File: config.mk
export PLATFORM = ihp-sg13g2
export DESIGN_NAME = clk_gate_ctrl
export DESIGN_NICKNAME = d
export VERILOG_FILES = /design/src/rtl/clk_gate_ctrl.sv
export SDC_FILE = /design/constraint.sdc
export NUM_CORES = 1
export LEC_CHECK = 0
export ABC_CLOCK_PERIOD_IN_PS = 2200
export BUFFER_PORTS_ARGS = -buffer_cell sg13g2_buf_2
export CELL_PAD_IN_SITES_DETAIL_PLACEMENT = 0
export CELL_PAD_IN_SITES_GLOBAL_PLACEMENT = 1
export CORE_MARGIN = 20
export CORE_UTILIZATION = 48
export CTS_BUF_LIST = sg13g2_buf_4 sg13g2_buf_8
export CTS_CLUSTER_SIZE = 8
export DETAILED_ROUTE_END_ITERATION = 7
export PLACE_DENSITY_LB_ADDON = 0.1
export SLEW_MARGIN = 40
export SYNTH_ARGS = -nofsm -noshare
export SYNTH_HDL_FRONTEND = slang
export SYNTH_SLANG_ARGS = --single-unit
File: constraint.sdc
create_clock -name clk -period 2.2 [get_ports clk]
set_input_delay 0.33 -clock clk [delete_from_list [all_inputs] [get_ports clk]]
set_output_delay 0.33 -clock clk [all_outputs]
set_load 0.03 [all_outputs]
File: src/rtl/clk_gate_ctrl.sv
// rtl/clk_gate_ctrl.sv - shared gated-clock enable controller with wake settle and idle hysteresis
module clk_gate_ctrl #(
  parameter int N_REQ    = 4,
  parameter int WAKE_CYC = 2,
  parameter int IDLE_CYC = 4,
  parameter int CNT_W    = 4
) (
  input  logic             clk,
  input  logic             rst,
  input  logic [N_REQ-1:0] req,
  input  logic             force_on,
  output logic             gate_en,
  output logic [N_REQ-1:0] ack,
  output logic             busy,
  output logic [7:0]       wake_count
);

  typedef enum logic [1:0] {
    ST_OFF  = 2'd0,
    ST_WAKE = 2'd1,
    ST_ON   = 2'd2,
    ST_HOLD = 2'd3
  } state_t;

  localparam logic [CNT_W-1:0] WAKE_LOAD = CNT_W'(WAKE_CYC - 1);
  localparam logic [CNT_W-1:0] IDLE_LOAD = CNT_W'(IDLE_CYC - 1);
  localparam logic [CNT_W-1:0] CNT_ONE   = CNT_W'(1);

  state_t             state_q, state_d;
  logic [CNT_W-1:0]   cnt_q, cnt_d;
  logic               gate_en_q, gate_en_d;
  logic [N_REQ-1:0]   ack_q, ack_d;
  logic               busy_q, busy_d;
  logic [7:0]         wake_count_q, wake_count_d;
  logic               any_req;

  // force_on keeps the buffer alive like a request but never earns an ack bit
  assign any_req = (|req) | force_on;

  // Next-state and registered-output computation; ack only ever mirrors req from ON
  always_comb begin
    state_d      = state_q;
    cnt_d        = cnt_q;
    gate_en_d    = gate_en_q;
    ack_d        = ack_q;
    wake_count_d = wake_count_q;
    case (state_q)
      ST_OFF: begin
        gate_en_d = 1'b0;
        ack_d     = '0;
        if (any_req) begin
          state_d   = ST_WAKE;
          gate_en_d = 1'b1;
          cnt_d     = WAKE_LOAD;
          if (wake_count_q != 8'd255) begin
            wake_count_d = wake_count_q + 8'd1;
          end
        end
      end
      ST_WAKE: begin
        gate_en_d = 1'b1;
        ack_d     = '0;
        // Settle time is fixed once started; request churn does not restart it
        if (cnt_q != '0) begin
          cnt_d = cnt_q - CNT_ONE;
        end else if (any_req) begin
          state_d = ST_ON;
          ack_d   = req;
        end else begin
          state_d = ST_HOLD;
          cnt_d   = IDLE_LOAD;
        end
      end
      ST_ON: begin
        gate_en_d = 1'b1;
        if (any_req) begin
          ack_d = req;
        end else begin
          state_d = ST_HOLD;
          ack_d   = '0;
          cnt_d   = IDLE_LOAD;
        end
      end
      ST_HOLD: begin
        gate_en_d = 1'b1;
        ack_d     = '0;
        // Clock is still running here, so a new request skips the wake delay
        if (any_req) begin
          state_d = ST_ON;
          ack_d   = req;
        end else if (cnt_q == '0) begin
          state_d   = ST_OFF;
          gate_en_d = 1'b0;
        end else begin
          cnt_d = cnt_q - CNT_ONE;
        end
      end
      default: begin
        state_d   = ST_OFF;
        gate_en_d = 1'b0;
        ack_d     = '0;
        cnt_d     = '0;
      end
    endcase
    busy_d = (state_d != ST_OFF);
  end

  // State and output registers; reset wins over every other input
  always_ff @(posedge clk) begin
    if (rst) begin
      state_q      <= ST_OFF;
      cnt_q        <= '0;
      gate_en_q    <= 1'b0;
      ack_q        <= '0;
      busy_q       <= 1'b0;
      wake_count_q <= 8'd0;
    end else begin
      state_q      <= state_d;
      cnt_q        <= cnt_d;
      gate_en_q    <= gate_en_d;
      ack_q        <= ack_d;
      busy_q       <= busy_d;
      wake_count_q <= wake_count_d;
    end
  end

  assign gate_en    = gate_en_q;
  assign ack        = ack_q;
  assign busy       = busy_q;
  assign wake_count = wake_count_q;

endmodule

## Yosys cells after proc, flatten, opt, wreduce, memory -nomap -nowiden

Index checks and enable logic that the tools add are counted.

- Flip-flop bits (word level): 20
- Bits of input ports: 7
- Output and inout port bits: 14
- Word-level logic and storage cells: 45

- Add/sub/neg operators: 2
- Eq/ne operators: 7
- Muxes and demuxes: 20
- Bitwise logic cells: 1
- Reduce and logical (&&, ||, !) cells: 9

Operators with widths:

| kind | count |
|---|---|
| 2-to-1 mux 4 bit | 7 |
| case mux 4 bit (4 select lines) | 1 |
| case mux 4 bit (3 select lines) | 1 |
| 2-to-1 mux 2 bit | 5 |
| adder 8 x 1 -> 8 bit (second input constant) | 1 |
| inequality test 8 bit (second input constant) | 1 |
| case mux 2 bit (4 select lines) | 1 |
| inequality test 2 bit (second input constant) | 3 |
| AND reduction 3 bit | 2 |
| equality test 2 bit (second input constant) | 2 |
| logical NOT 4 bit | 1 |
| 2-to-1 mux 1 bit | 4 |
| nonzero test 4 bit | 1 |
| OR reduction 2 bit | 2 |
| OR reduction 4 bit | 1 |
| subtractor 4 x 1 -> 4 bit (second input constant) | 1 |
| case mux 1 bit (3 select lines) | 1 |
| equality test 2 x 1 -> 1 bit (second input constant) | 1 |
| logical NOT 2 bit | 1 |
| nonzero test 2 bit | 1 |
| bitwise OR 1 bit | 1 |

## Depth between registers and ports, before layout

Gate-level depths: netlist of run 1.

- Depth after elaboration: 6
- Gate-level depth with buffers: 5

## Worst setup path after synthesis of run 1

OpenSTA, ideal clock, no wires.

- Kind: in2reg
- Start: input port req[3]
- End: register wake_count_q[2], in the netlist wake_count[2]
- Setup time: 118 ps
- Arrival time: 1026 ps
- Data required time: 2082 ps
- Slack: 1056 ps
- Stages: 4
- Path buffers: 0
- Cells stage by stage: or4_2 -> o21ai_1 -> nor3_1 -> mux2_1

- Word-level cells in the longest chain between the ends: 3

RTL lines:

| element | line | text |
|---|---|---|
| start, declared | 10 | `input logic [N_REQ-1:0] req,` |
| OR reduction 4 bit | 38 | `assign any_req = (\|req) \| force_on;` |
| bitwise OR 1 bit | 38 |  |
| AND reduction 3 bit (no line) | n/a |  |
| end signal, assigned | 123 | `wake_count_q <= wake_count_d;` |
| end, declared | 34 | `logic [7:0] wake_count_q, wake_count_d;` |

No other way between the ends.
A chain may end at the register's enable or synchronous reset.

## Worst setup path after layout of run 1

Ends and elaborated chain as after synthesis.

==> results of run 1 <==
## cells by family after synthesis
group,after synthesis,share of synthesized area
AND/OR/NAND/NOR,62,0.318
other,1,0.00386
buffers and inverters,11,0.0357
flip-flops,19,0.495
AO/OA/AOI/OAI,21,0.109
multiplexers,4,0.0386
## worst paths after layout
kind | startpoint | to | slack, ns | cells past startpoint
setup / recovery | req[3] | wake_count[2]$_SDFFE_PP0P_ | 1.05 | 5
hold / removal | req[2] | ack[2]$_SDFF_PP0_ | 0.31 | 2
setup reg to reg | cnt_q[1]$_SDFFE_PP0P_ | state_q[1]$_SDFF_PP0_ | 1.14 | 4
hold reg to reg | cnt_q[3]$_SDFFE_PP0P_ | cnt_q[3]$_SDFFE_PP0P_ | 0.32 | 1
## sequential cells by signal, summed over array words and instances (netlist names)
register and count:
state_q 2, gate_en 1, ack 4, wake_count 8, cnt_q 4
## worst max-delay path, cell delays in order
cell and delay (ns):
sg13g2_buf_2 0.07, sg13g2_or4_2 0.28, sg13g2_o21ai_1 0.28, sg13g2_nor3_1 0.12
sg13g2_mux2_1 0.15
## power breakdown
part           switching [mW]  internal (mW)
registers              0.0189          0.500
logic                  0.0696         0.0424
clock network          0.0716         0.0847
## synth_stat cells (3+ instances only)
cell / n / area (sq um)
sg13g2_nand2_1: 9 / 65.3
sg13g2_inv_1: 7 / 38.1
sg13g2_nor3_1: 12 / 109
sg13g2_a21oi_1: 11 / 99.8
sg13g2_nor2b_1: 5 / 45.4
sg13g2_nand3_1: 6 / 54.4
sg13g2_and4_1: 3 / 43.5
sg13g2_nor2_1: 10 / 72.6
sg13g2_o21ai_1: 6 / 54.4
sg13g2_mux2_1: 4 / 72.6
sg13g2_and2_1: 3 / 27.2
sg13g2_buf_1: 4 / 29.0
sg13g2_dfrbpq_1: 19 / 931
## final cells by class
type                       instances  area (sq um)
fill                             186          1270
sequential                        19           931
multi-input combinational         87           876
timing repair buffer              23           203
tie                               19           138
clock buffer                       5          72.6
inverter                           7          38.1
clock inverter                     1          5.44
## per-layer routing
layer,wire length [um],track usage,vias to the layer above
Metal5,0,0,-
Metal4,43,0,0
Metal3,1350,0.0684,16
Metal2,1750,0.108,381
Metal1,-,-,501
## through the flow
step / power (mW) / area [sq um]
5_1_grt: 0.818 / 2260
6_report: 0.787 / 2260
3_3_place_gp: 0.632 / 2190
4_1_cts: 0.791 / 2260
2_1_floorplan: 0.599 / 2010
3_5_place_dp: 0.634 / 2190
==> impl_metrics.ini, run 1 <==
[grt]
grt_total_usage = 0.0429
wire_length_of_the_first_global_routing_pass_um = 5020
grt_antenna_before_repair = 0
gr-total-overflow = 0
grt_start_max_net_pins = 9
first_global_vias = 885

[yosys]
ys_types = 26
synth_cells = 118
post_synthesis_instance_area_sq_um = 1880
synth-seq-cells = 19
ys.warnings.count = 1
synth.avg_cell_area_sq_um = 15.9
ys_dominant_reg_cell = sg13g2_dfrbpq_1
synth.yosys.seq_area_share = 0.495

[drt]
via_count_of_the_routed_design = 898
wl_um = 3150
drtAntennaViolNets = 0
drt_pass1_iterations = 4
remaining_drc_errors = 0
drt_iter0_drc = 50
drt-wirelength-per-cell_um = 19.6
route.detailed.vias_per_inst = 5.58

[worst_setup_path]
worstSetupPathType = in -> reg
critical_path_arrival_ns = 1.22
worst_ep_required_time_ns = 2.26
critPathMaxFanout = 6
worstSetupStartpointType = primary input
critical_path_endpoint_category = flop

[run]
cap_violations = 0

[floorplan]
start_util = 0.532
io_pins = 21
well_tap_cell_count = 0
area_of_the_die_sq_um = 10500
core.rowCount = 15
floorplan.core_area_sq_um = 3540
die_boundary_width_um = 103
die_y_um = 103

[cells_and_area]
final_util = 0.640
flow.area_growth_from_synthesis_pct = 20.3
final_net_count = 169
layout-drive-gt1-share = 0.174
antenna_cells = 0
fin_cells = 161
most_common_cell_after_layout_fill_and_taps_aside = sg13g2_buf_2
layout_common_cells = 20 x sg13g2_buf_2, 19 x sg13g2_dfrbpq_1, 19 x sg13g2_tiehi

[timing]
max_freq_mhz = 867
fin_skew_ns = 0.00482
finalWorstSetupSlack_ns = 1.05
final_period_demand_of_the_worst_path_ns = 1.15
grt_setup_unrepaired = no
timing.hold.ws_ns = 0.311
worstMarginPinSlew_ns = 0.302
maxSlewHeadroom = 0.880
slew_violations = 0
fin_crit_share = 0.525
hold_viol_final = 0
fanout_violations = 0
final.setup.tns_ns = 0
final-setup-viol-count = 0

[clocking]
clock_tree_from_tritoncts = built
cts_hold_buffers = 0
cts-root-buf = sg13g2_buf_4
clk_latency_ns = 0.18
clock_sinks = 19
worst_setup_hold_path_clk_slew_ns = 0.04
post_cts_resized = 0
ctsHtreeMaxLevel = 2
cts_post_setup_buffers_inserted = 0
clk_path_buf_depth = 2
cts_made_buffers = 5

[power_and_ir_drop]
p_leak_nw = 89.3
powerDensity_nw_per_um2 = 348
worst_ir_drop_vdd_mv = 3.29

[placed_design]
post-place-ws_ns = 0.871
io_buffer_count = 20
globalplace.congestion = 0.484
dpl.hpwl_um = 2520
placed_cells = 155

[min_path]
timing.hold.worst.class = in -> reg

[outcome]
run_status = complete, no violations
Power figures use the tool's default switching activity.
==> inputs of run 2 (changes only) <==
- ABC_AREA: default -> 1
- ABC_CLOCK_PERIOD_IN_PS: 2200 -> 1000
- CORE_UTILIZATION: 48 -> 39
- clock period: 2.2 -> 1 ns (I/O delays scaled with it)
==> run 2 against run 1 <==
Compared with the run above: power rose to 2.9 times the previous value; worst setup slack got worse by 1.0 ns; clock-buffer cell count did not move; first-iteration DRC count rose by 46%; wire length rose by 11%; cell count rose by 27%; synthesized area rose by 3.1%; combinational power rose to 5.8 times the previous value; largest power group unchanged; global-route usage fell by 0.14 points; critical path depth rose by 1.
==> impl_metrics.ini, run 2 <==
[outcome]
run_status = complete, no violations

[timing]
final-setup-viol-count = 0
worstMarginPinSlew_ns = 0.253
maxSlewHeadroom = 0.899
max_freq_mhz = 1030
hold_viol_final = 0
final_period_demand_of_the_worst_path_ns = 0.967
fin_crit_share = 0.967
fanout_violations = 0
slew_violations = 0
fin_skew_ns = 0.00573
final.setup.tns_ns = 0
grt_setup_unrepaired = yes

[yosys]
ys_types = 21
yosys.area.top_type = sg13g2_dfrbpq_1
synth.avg_cell_area_sq_um = 13.5
synth.yosys.seq_area_share = 0.480
synth-seq-cells = 19
ys_dominant_reg_cell = sg13g2_dfrbpq_1
synth.top_cell.area_share = 0.480
post_synthesis_instance_area_sq_um = 1940
post-synth-top-count-cell = sg13g2_nand2_1
synth_cells = 144
synthTopCellsByCount = 31 x sg13g2_nand2_1, 24 x sg13g2_nor2_1, 19 x sg13g2_dfrbpq_1, 19 x sg13g2_inv_1, 12 x sg13g2_nand3_1
synthTopCellsByArea = sg13g2_dfrbpq_1 48%, sg13g2_nand2_1 12%, sg13g2_nor2_1 9.0%
ys.warnings.count = 1

[clocking]
cts-root-buf = sg13g2_buf_4
clk_latency_ns = 0.19
clk_path_buf_depth = 2
worst_setup_hold_path_clk_slew_ns = 0.04
clock_tree_from_tritoncts = built
cts_made_buffers = 5
ctsHtreeMaxLevel = 2
clock_sinks = 19

[run]
cap_violations = 0

[power_and_ir_drop]
p_leak_nw = 135
comb_power_share = 0.289
total_switching_power_uw = 640
powerDensity_nw_per_um2 = 910
power.clock.fraction = 0.167
switching_share = 0.283
cell_internal_pwr_mw = 1.62
worst_ir_drop_vdd_mv = 4.91
power_frac_seq = 0.545

[floorplan]
core.rowCount = 17
well_tap_cell_count = 0
area_of_the_die_sq_um = 12200
die_y_um = 111
start_util = 0.431
io_pins = 21
floorplan.core_area_sq_um = 4500
die_boundary_width_um = 111

[grt]
first_global_vias = 995
wire_length_of_the_first_global_routing_pass_um = 5600
grt_antenna_before_repair = 0
grt_start_max_net_pins = 9
grt_total_usage = 0.0416
gr-total-overflow = 0

[drt]
drt-metal2-wl_um = 1900
dr_wl_metal4_um = 70
maxUsedRoutingLayer = Metal4
remaining_drc_errors = 0
drt_pass1_iterations = 4
route.detailed.vias_per_inst = 4.93
wl_metal3_um = 1530
drtAntennaViolNets = 0
via_count_of_the_routed_design = 1005
wl_um = 3510
drt_iter0_drc = 73
drt-wirelength-per-cell_um = 17.2

[worst_setup_path]
reg2reg_slack_ns = 0.03
crit_path_top_delay_cell = sg13g2_dfrbpq_2
worstSetupStartpointType = flop
crit_path_cell_trace = nand3_1, nor3_2, nand3b_1, nand2_2, xnor2_1, nor2_1
crit_path_max_incr_delay_ns = 0.19
worst_ep_required_time_ns = 1.07
worstSetupPathType = reg -> reg
rr_worst_depth = 6
r2r-end = wake_count[0]$_SDFFE_PP0P_
critical_path_endpoint_category = flop
critPathMaxFanout = 5
critical_path_arrival_ns = 1.04
reg2reg_from = wake_count[1]$_SDFFE_PP0P_

[cells_and_area]
layout-drive-gt1-share = 0.211
final_net_count = 210
final_util = 0.552
antenna_cells = 0
most_common_cell_after_layout_fill_and_taps_aside = sg13g2_nand2_1
sequential_cell_area_sq_um = 938
layout_common_cells = 28 x sg13g2_nand2_1, 22 x sg13g2_inv_1, 21 x sg13g2_buf_2
largest_register_ffs = 8
multi_input_combinational_cell_area_sq_um = 902
flow.area_growth_from_synthesis_pct = 28.1
fillers = 264

[min_path]
timing.hold.worst.start = req[0]
min_delay_path_depth = 3
timing.hold.worst.class = in -> reg
min_delay_worst_endpoint = ack[0]$_SDFF_PP0_

[placed_design]
dpl.hpwl_um = 2740
io_buffer_count = 20
globalplace.congestion = 0.504
-- run 2: kinds of logic (layout without fill, tap and decap cells) --
logic type	after synthesis	in the layout	synth area share
compound gates	13	13	0.0608
xor+xnor	5	5	0.0374
flops	19	19	0.480
buf+inv	22	64	0.0655
simple gates	84	84	0.353
other cells	1	19	0.00374
-- run 2: what timing repair did --
action	CTS	global route
setup buffers	0	1
setup endpoints to repair	3	18
pin swaps	0	4
hold buffers	0	0
resized for setup	2	10
-- run 2: power groups by stage --
stage / clock [mW] / combinational (mW) / sequential, mW
floorplan: 0 / 0.346 / 1.31
global placement: 0 / 0.599 / 1.24
detailed placement: 0 / 0.603 / 1.24
CTS: 0.387 / 0.614 / 1.23
global route: 0.416 / 0.729 / 1.24
finish: 0.377 / 0.653 / 1.23
-- run 2: stage by stage --
step | setup WS (ns) | area [sq um] | power (mW) | std cells | hold slack [ns]
2_1_floorplan | -0.0333 | 2080 | 1.66 | 162 | 0.208
3_3_place_gp | -0.00493 | 2350 | 1.84 | 195 | 0.297
3_5_place_dp | -0.00344 | 2350 | 1.84 | 195 | 0.309
4_1_cts | 0.0149 | 2450 | 2.23 | 203 | 0.112
5_1_grt | -0.0783 | 2480 | 2.39 | 204 | 0.116
6_report | 0.0325 | 2480 | 2.26 | 204 | 0.119
-- run 2: area by class of cell --
class | count | share of cell area
clock buffer | 5 | 0.0292
clock inverter | 3 | 0.00657
inverter | 19 | 0.0416
multi-input combinational | 102 | 0.363
sequential | 19 | 0.378
tie | 19 | 0.0555
timing repair buffer | 37 | 0.126
-- run 2: critical path: cells and delay by family, from the launching register on --
family / cells / cell delay (ns)
simple gates: 5 / 0.57
flops: 1 / 0.19
xor+xnor: 1 / 0.11
-- run 2: how the worst max path moves through the flow --
stage	start	endpoint	slack, ns	depth (start not counted)
finish	wake_count[1]$_SDFFE_PP0P_	wake_count[0]$_SDFFE_PP0P_	0.03	6
global route	wake_count[1]$_SDFFE_PP0P_	wake_count[0]$_SDFFE_PP0P_	-0.08	6
CTS	wake_count[1]$_SDFFE_PP0P_	wake_count[6]$_SDFFE_PP0P_	0.01	7
global placement	req[2]	cnt_q[3]$_SDFFE_PP0P_	-0.005	8
detailed placement	req[2]	cnt_q[3]$_SDFFE_PP0P_	-0.003	8
floorplan	wake_count[1]$_SDFFE_PP0P_	wake_count[0]$_SDFFE_PP0P_	-0.03	6
-- run 2: per-layer routing --
metal / vias to the layer above / track usage
Metal1: 566 / -
Metal2: 425 / 0.103
Metal3: 14 / 0.0677
Metal4: 0 / 0
Metal5: - / 0
==> inputs of run 3 (changes only) <==
- ABC_AREA: 1 -> default
- CORE_UTILIZATION: 39 -> 40
==> run 3 against run 2 <==
Compared with the run above: critical path depth is 1 lower; clock skew hardly changed; non-clock buffer count is 7 higher; combinational power is 53% lower; clock-buffer cell count stayed put; cell count is 11% lower; sequential power is 8% lower; utilization is 0.89 points higher; design area is 1.2% lower; via count is 4.5% lower; global-route usage is 0.072 points higher; largest cell class unchanged; largest power group unchanged.
==> impl_metrics.ini, run 3 (same netlist as run 1, synthesis figures left out) <==
[clocking]
cts_made_buffers = 5
clk_path_buf_depth = 2
clock_sinks = 19
worst_setup_hold_path_clk_slew_ns = 0.04
ctsHtreeMaxLevel = 2
cts_hold_buffers = 0
clock_tree_from_tritoncts = built
clk_latency_ns = 0.19
cts-root-buf = sg13g2_buf_4

[power_and_ir_drop]
switching_share = 0.211
total_switching_power_uw = 379
cell_internal_pwr_mw = 1.42
comb_power_share = 0.170
power_frac_seq = 0.632
power.clock.fraction = 0.198
worst_ir_drop_vdd_mv = 4.73
design_power_total_mw = 1.80
powerDensity_nw_per_um2 = 731
p_leak_nw = 124

[timing]
fin_skew_ns = 0.00562
fin_crit_share = 0.940
worstMarginPinSlew_ns = 0.203
maxSlewHeadroom = 0.919
max_freq_mhz = 1060
slew_violations = 0
final_period_demand_of_the_worst_path_ns = 0.940
final-setup-viol-count = 0
hold_viol_final = 0
grt_setup_unrepaired = yes
fanout_violations = 0
final.setup.tns_ns = 0

[cells_and_area]
layout-drive-gt1-share = 0.236
most_common_cell_after_layout_fill_and_taps_aside = sg13g2_buf_2
largest_register_ffs = 8
flow.area_growth_from_synthesis_pct = 30.5
layout_common_cells = 27 x sg13g2_buf_2, 19 x sg13g2_tiehi, 17 x sg13g2_buf_1
antenna_cells = 0
fillers = 281
final_net_count = 190
stdcell_area_sq_um = 2450
final_util = 0.560

[min_path]
timing.hold.worst.start = rst
timing.hold.worst.class = in -> reg
min_delay_worst_endpoint = cnt_q[1]$_SDFFE_PP0P_
min_delay_path_depth = 2

[worst_setup_path]
critical_path_endpoint_category = flop
crit_path_max_incr_delay_ns = 0.22
crit_path_cell_trace = nor4_2, buf_2, nand3_1, a21oi_1, nor2_1
crit_path_top_delay_cell = sg13g2_nor4_2
r2r-end = gate_en$_SDFF_PP0_
critical_path_arrival_ns = 1.01
reg2reg_from = cnt_q[2]$_SDFFE_PP0P_
rr_worst_depth = 5
worst-path-buf-inv = 1
reg2reg_slack_ns = 0.06
timing.critical_path.max_delay_family = simple AND/OR/NAND/NOR gates
worstSetupStartpointType = flop
critPathMaxFanout = 4
worstSetupPathType = reg -> reg
worst_ep_required_time_ns = 1.07

[grt]
grt_antenna_before_repair = 0
wire_length_of_the_first_global_routing_pass_um = 5520
grt_start_max_net_pins = 9
grt_total_usage = 0.0423
first_global_vias = 935
gr-total-overflow = 0

[placed_design]
globalplace.congestion = 0.507
io_buffer_count = 20
dpl.hpwl_um = 2820
placed_area_sq_um = 2330

[drt]
wl_metal3_um = 1350
route.detailed.vias_per_inst = 5.27
dr_wl_metal4_um = 87
drtAntennaViolNets = 0
remaining_drc_errors = 0
drt-wirelength-per-cell_um = 19.3
via_count_of_the_routed_design = 960
drt_iter0_drc = 46
wl_um = 3510
drt-metal2-wl_um = 2080
drt_pass1_iterations = 4

[floorplan]
core.rowCount = 17
die_boundary_width_um = 109
floorplan.core_area_sq_um = 4380
die_y_um = 109
start_util = 0.430
io_pins = 21
area_of_the_die_sq_um = 11800
well_tap_cell_count = 0

[outcome]
run_status = complete, no violations

[run]
cap_violations = 0
-- run 3: area by class of cell --
class,instances,area (sq um),area share
timing repair buffer,44,368,0.150
clock inverter,1,5.44,0.00222
multi-input combinational,87,893,0.364
inverter,7,38.1,0.0155
tie,19,138,0.0562
clock buffer,5,72.6,0.0296
sequential,19,940,0.383
-- run 3: how the worst max path moves through the flow --
stage / from / endpoint / slack [ns] / cells after the start
after CTS: wake_count[1]$_SDFFE_PP0P_ / wake_count[1]$_SDFFE_PP0P_ / 0.02 / 4
after floorplan: req[3] / wake_count[2]$_SDFFE_PP0P_ / 0.04 / 4
after detailed placement: req[3] / wake_count[1]$_SDFFE_PP0P_ / -0.07 / 6
final: cnt_q[2]$_SDFFE_PP0P_ / gate_en$_SDFF_PP0_ / 0.06 / 5
after global routing: cnt_q[3]$_SDFFE_PP0P_ / gate_en$_SDFF_PP0_ / -0.03 / 5
after global placement: req[3] / cnt_q[1]$_SDFFE_PP0P_ / -0.07 / 5
-- run 3: metal layers --
layer	track usage	up-vias	share of wire
Metal1	-	545	-
Metal2	0.116	399	0.59
Metal3	0.0606	16	0.38
Metal4	0	0	0.025
Metal5	0	-	0
-- run 3: worst register-to-register path, delay by kind of cell, from the launching register on --
family / cells / stage delay (ns)
buf+inv: 1 / 0.14
flops: 1 / 0.21
simple gates: 3 / 0.37
compound gates: 1 / 0.11
-- run 3: power groups by stage --
stage | clock (mW) | sequential, mW | combinational, mW
after floorplan | 0 | 1.17 | 0.149
after global placement | 0 | 1.14 | 0.287
after detailed placement | 0 | 1.14 | 0.292
after CTS | 0.372 | 1.13 | 0.294
after global routing | 0.401 | 1.14 | 0.341
final | 0.355 | 1.13 | 0.306
-- run 3: what timing repair did --
action | CTS | global route
setup endpoints to repair | 0 | 12
setup buffers | 0 | 2
resized for setup | 0 | 9
-- run 3: stage by stage --
| step | hold slack [ns] | worst slack [ns] | cells |
|---|---|---|---|
| global placement | 0.305 | -0.0738 | 174 |
| CTS | 0.133 | 0.0164 | 180 |
| finish | 0.131 | 0.0604 | 182 |
| detailed placement | 0.310 | -0.0726 | 174 |
| floorplan | 0.237 | 0.0362 | 136 |
| global route | 0.146 | -0.0291 | 182 |
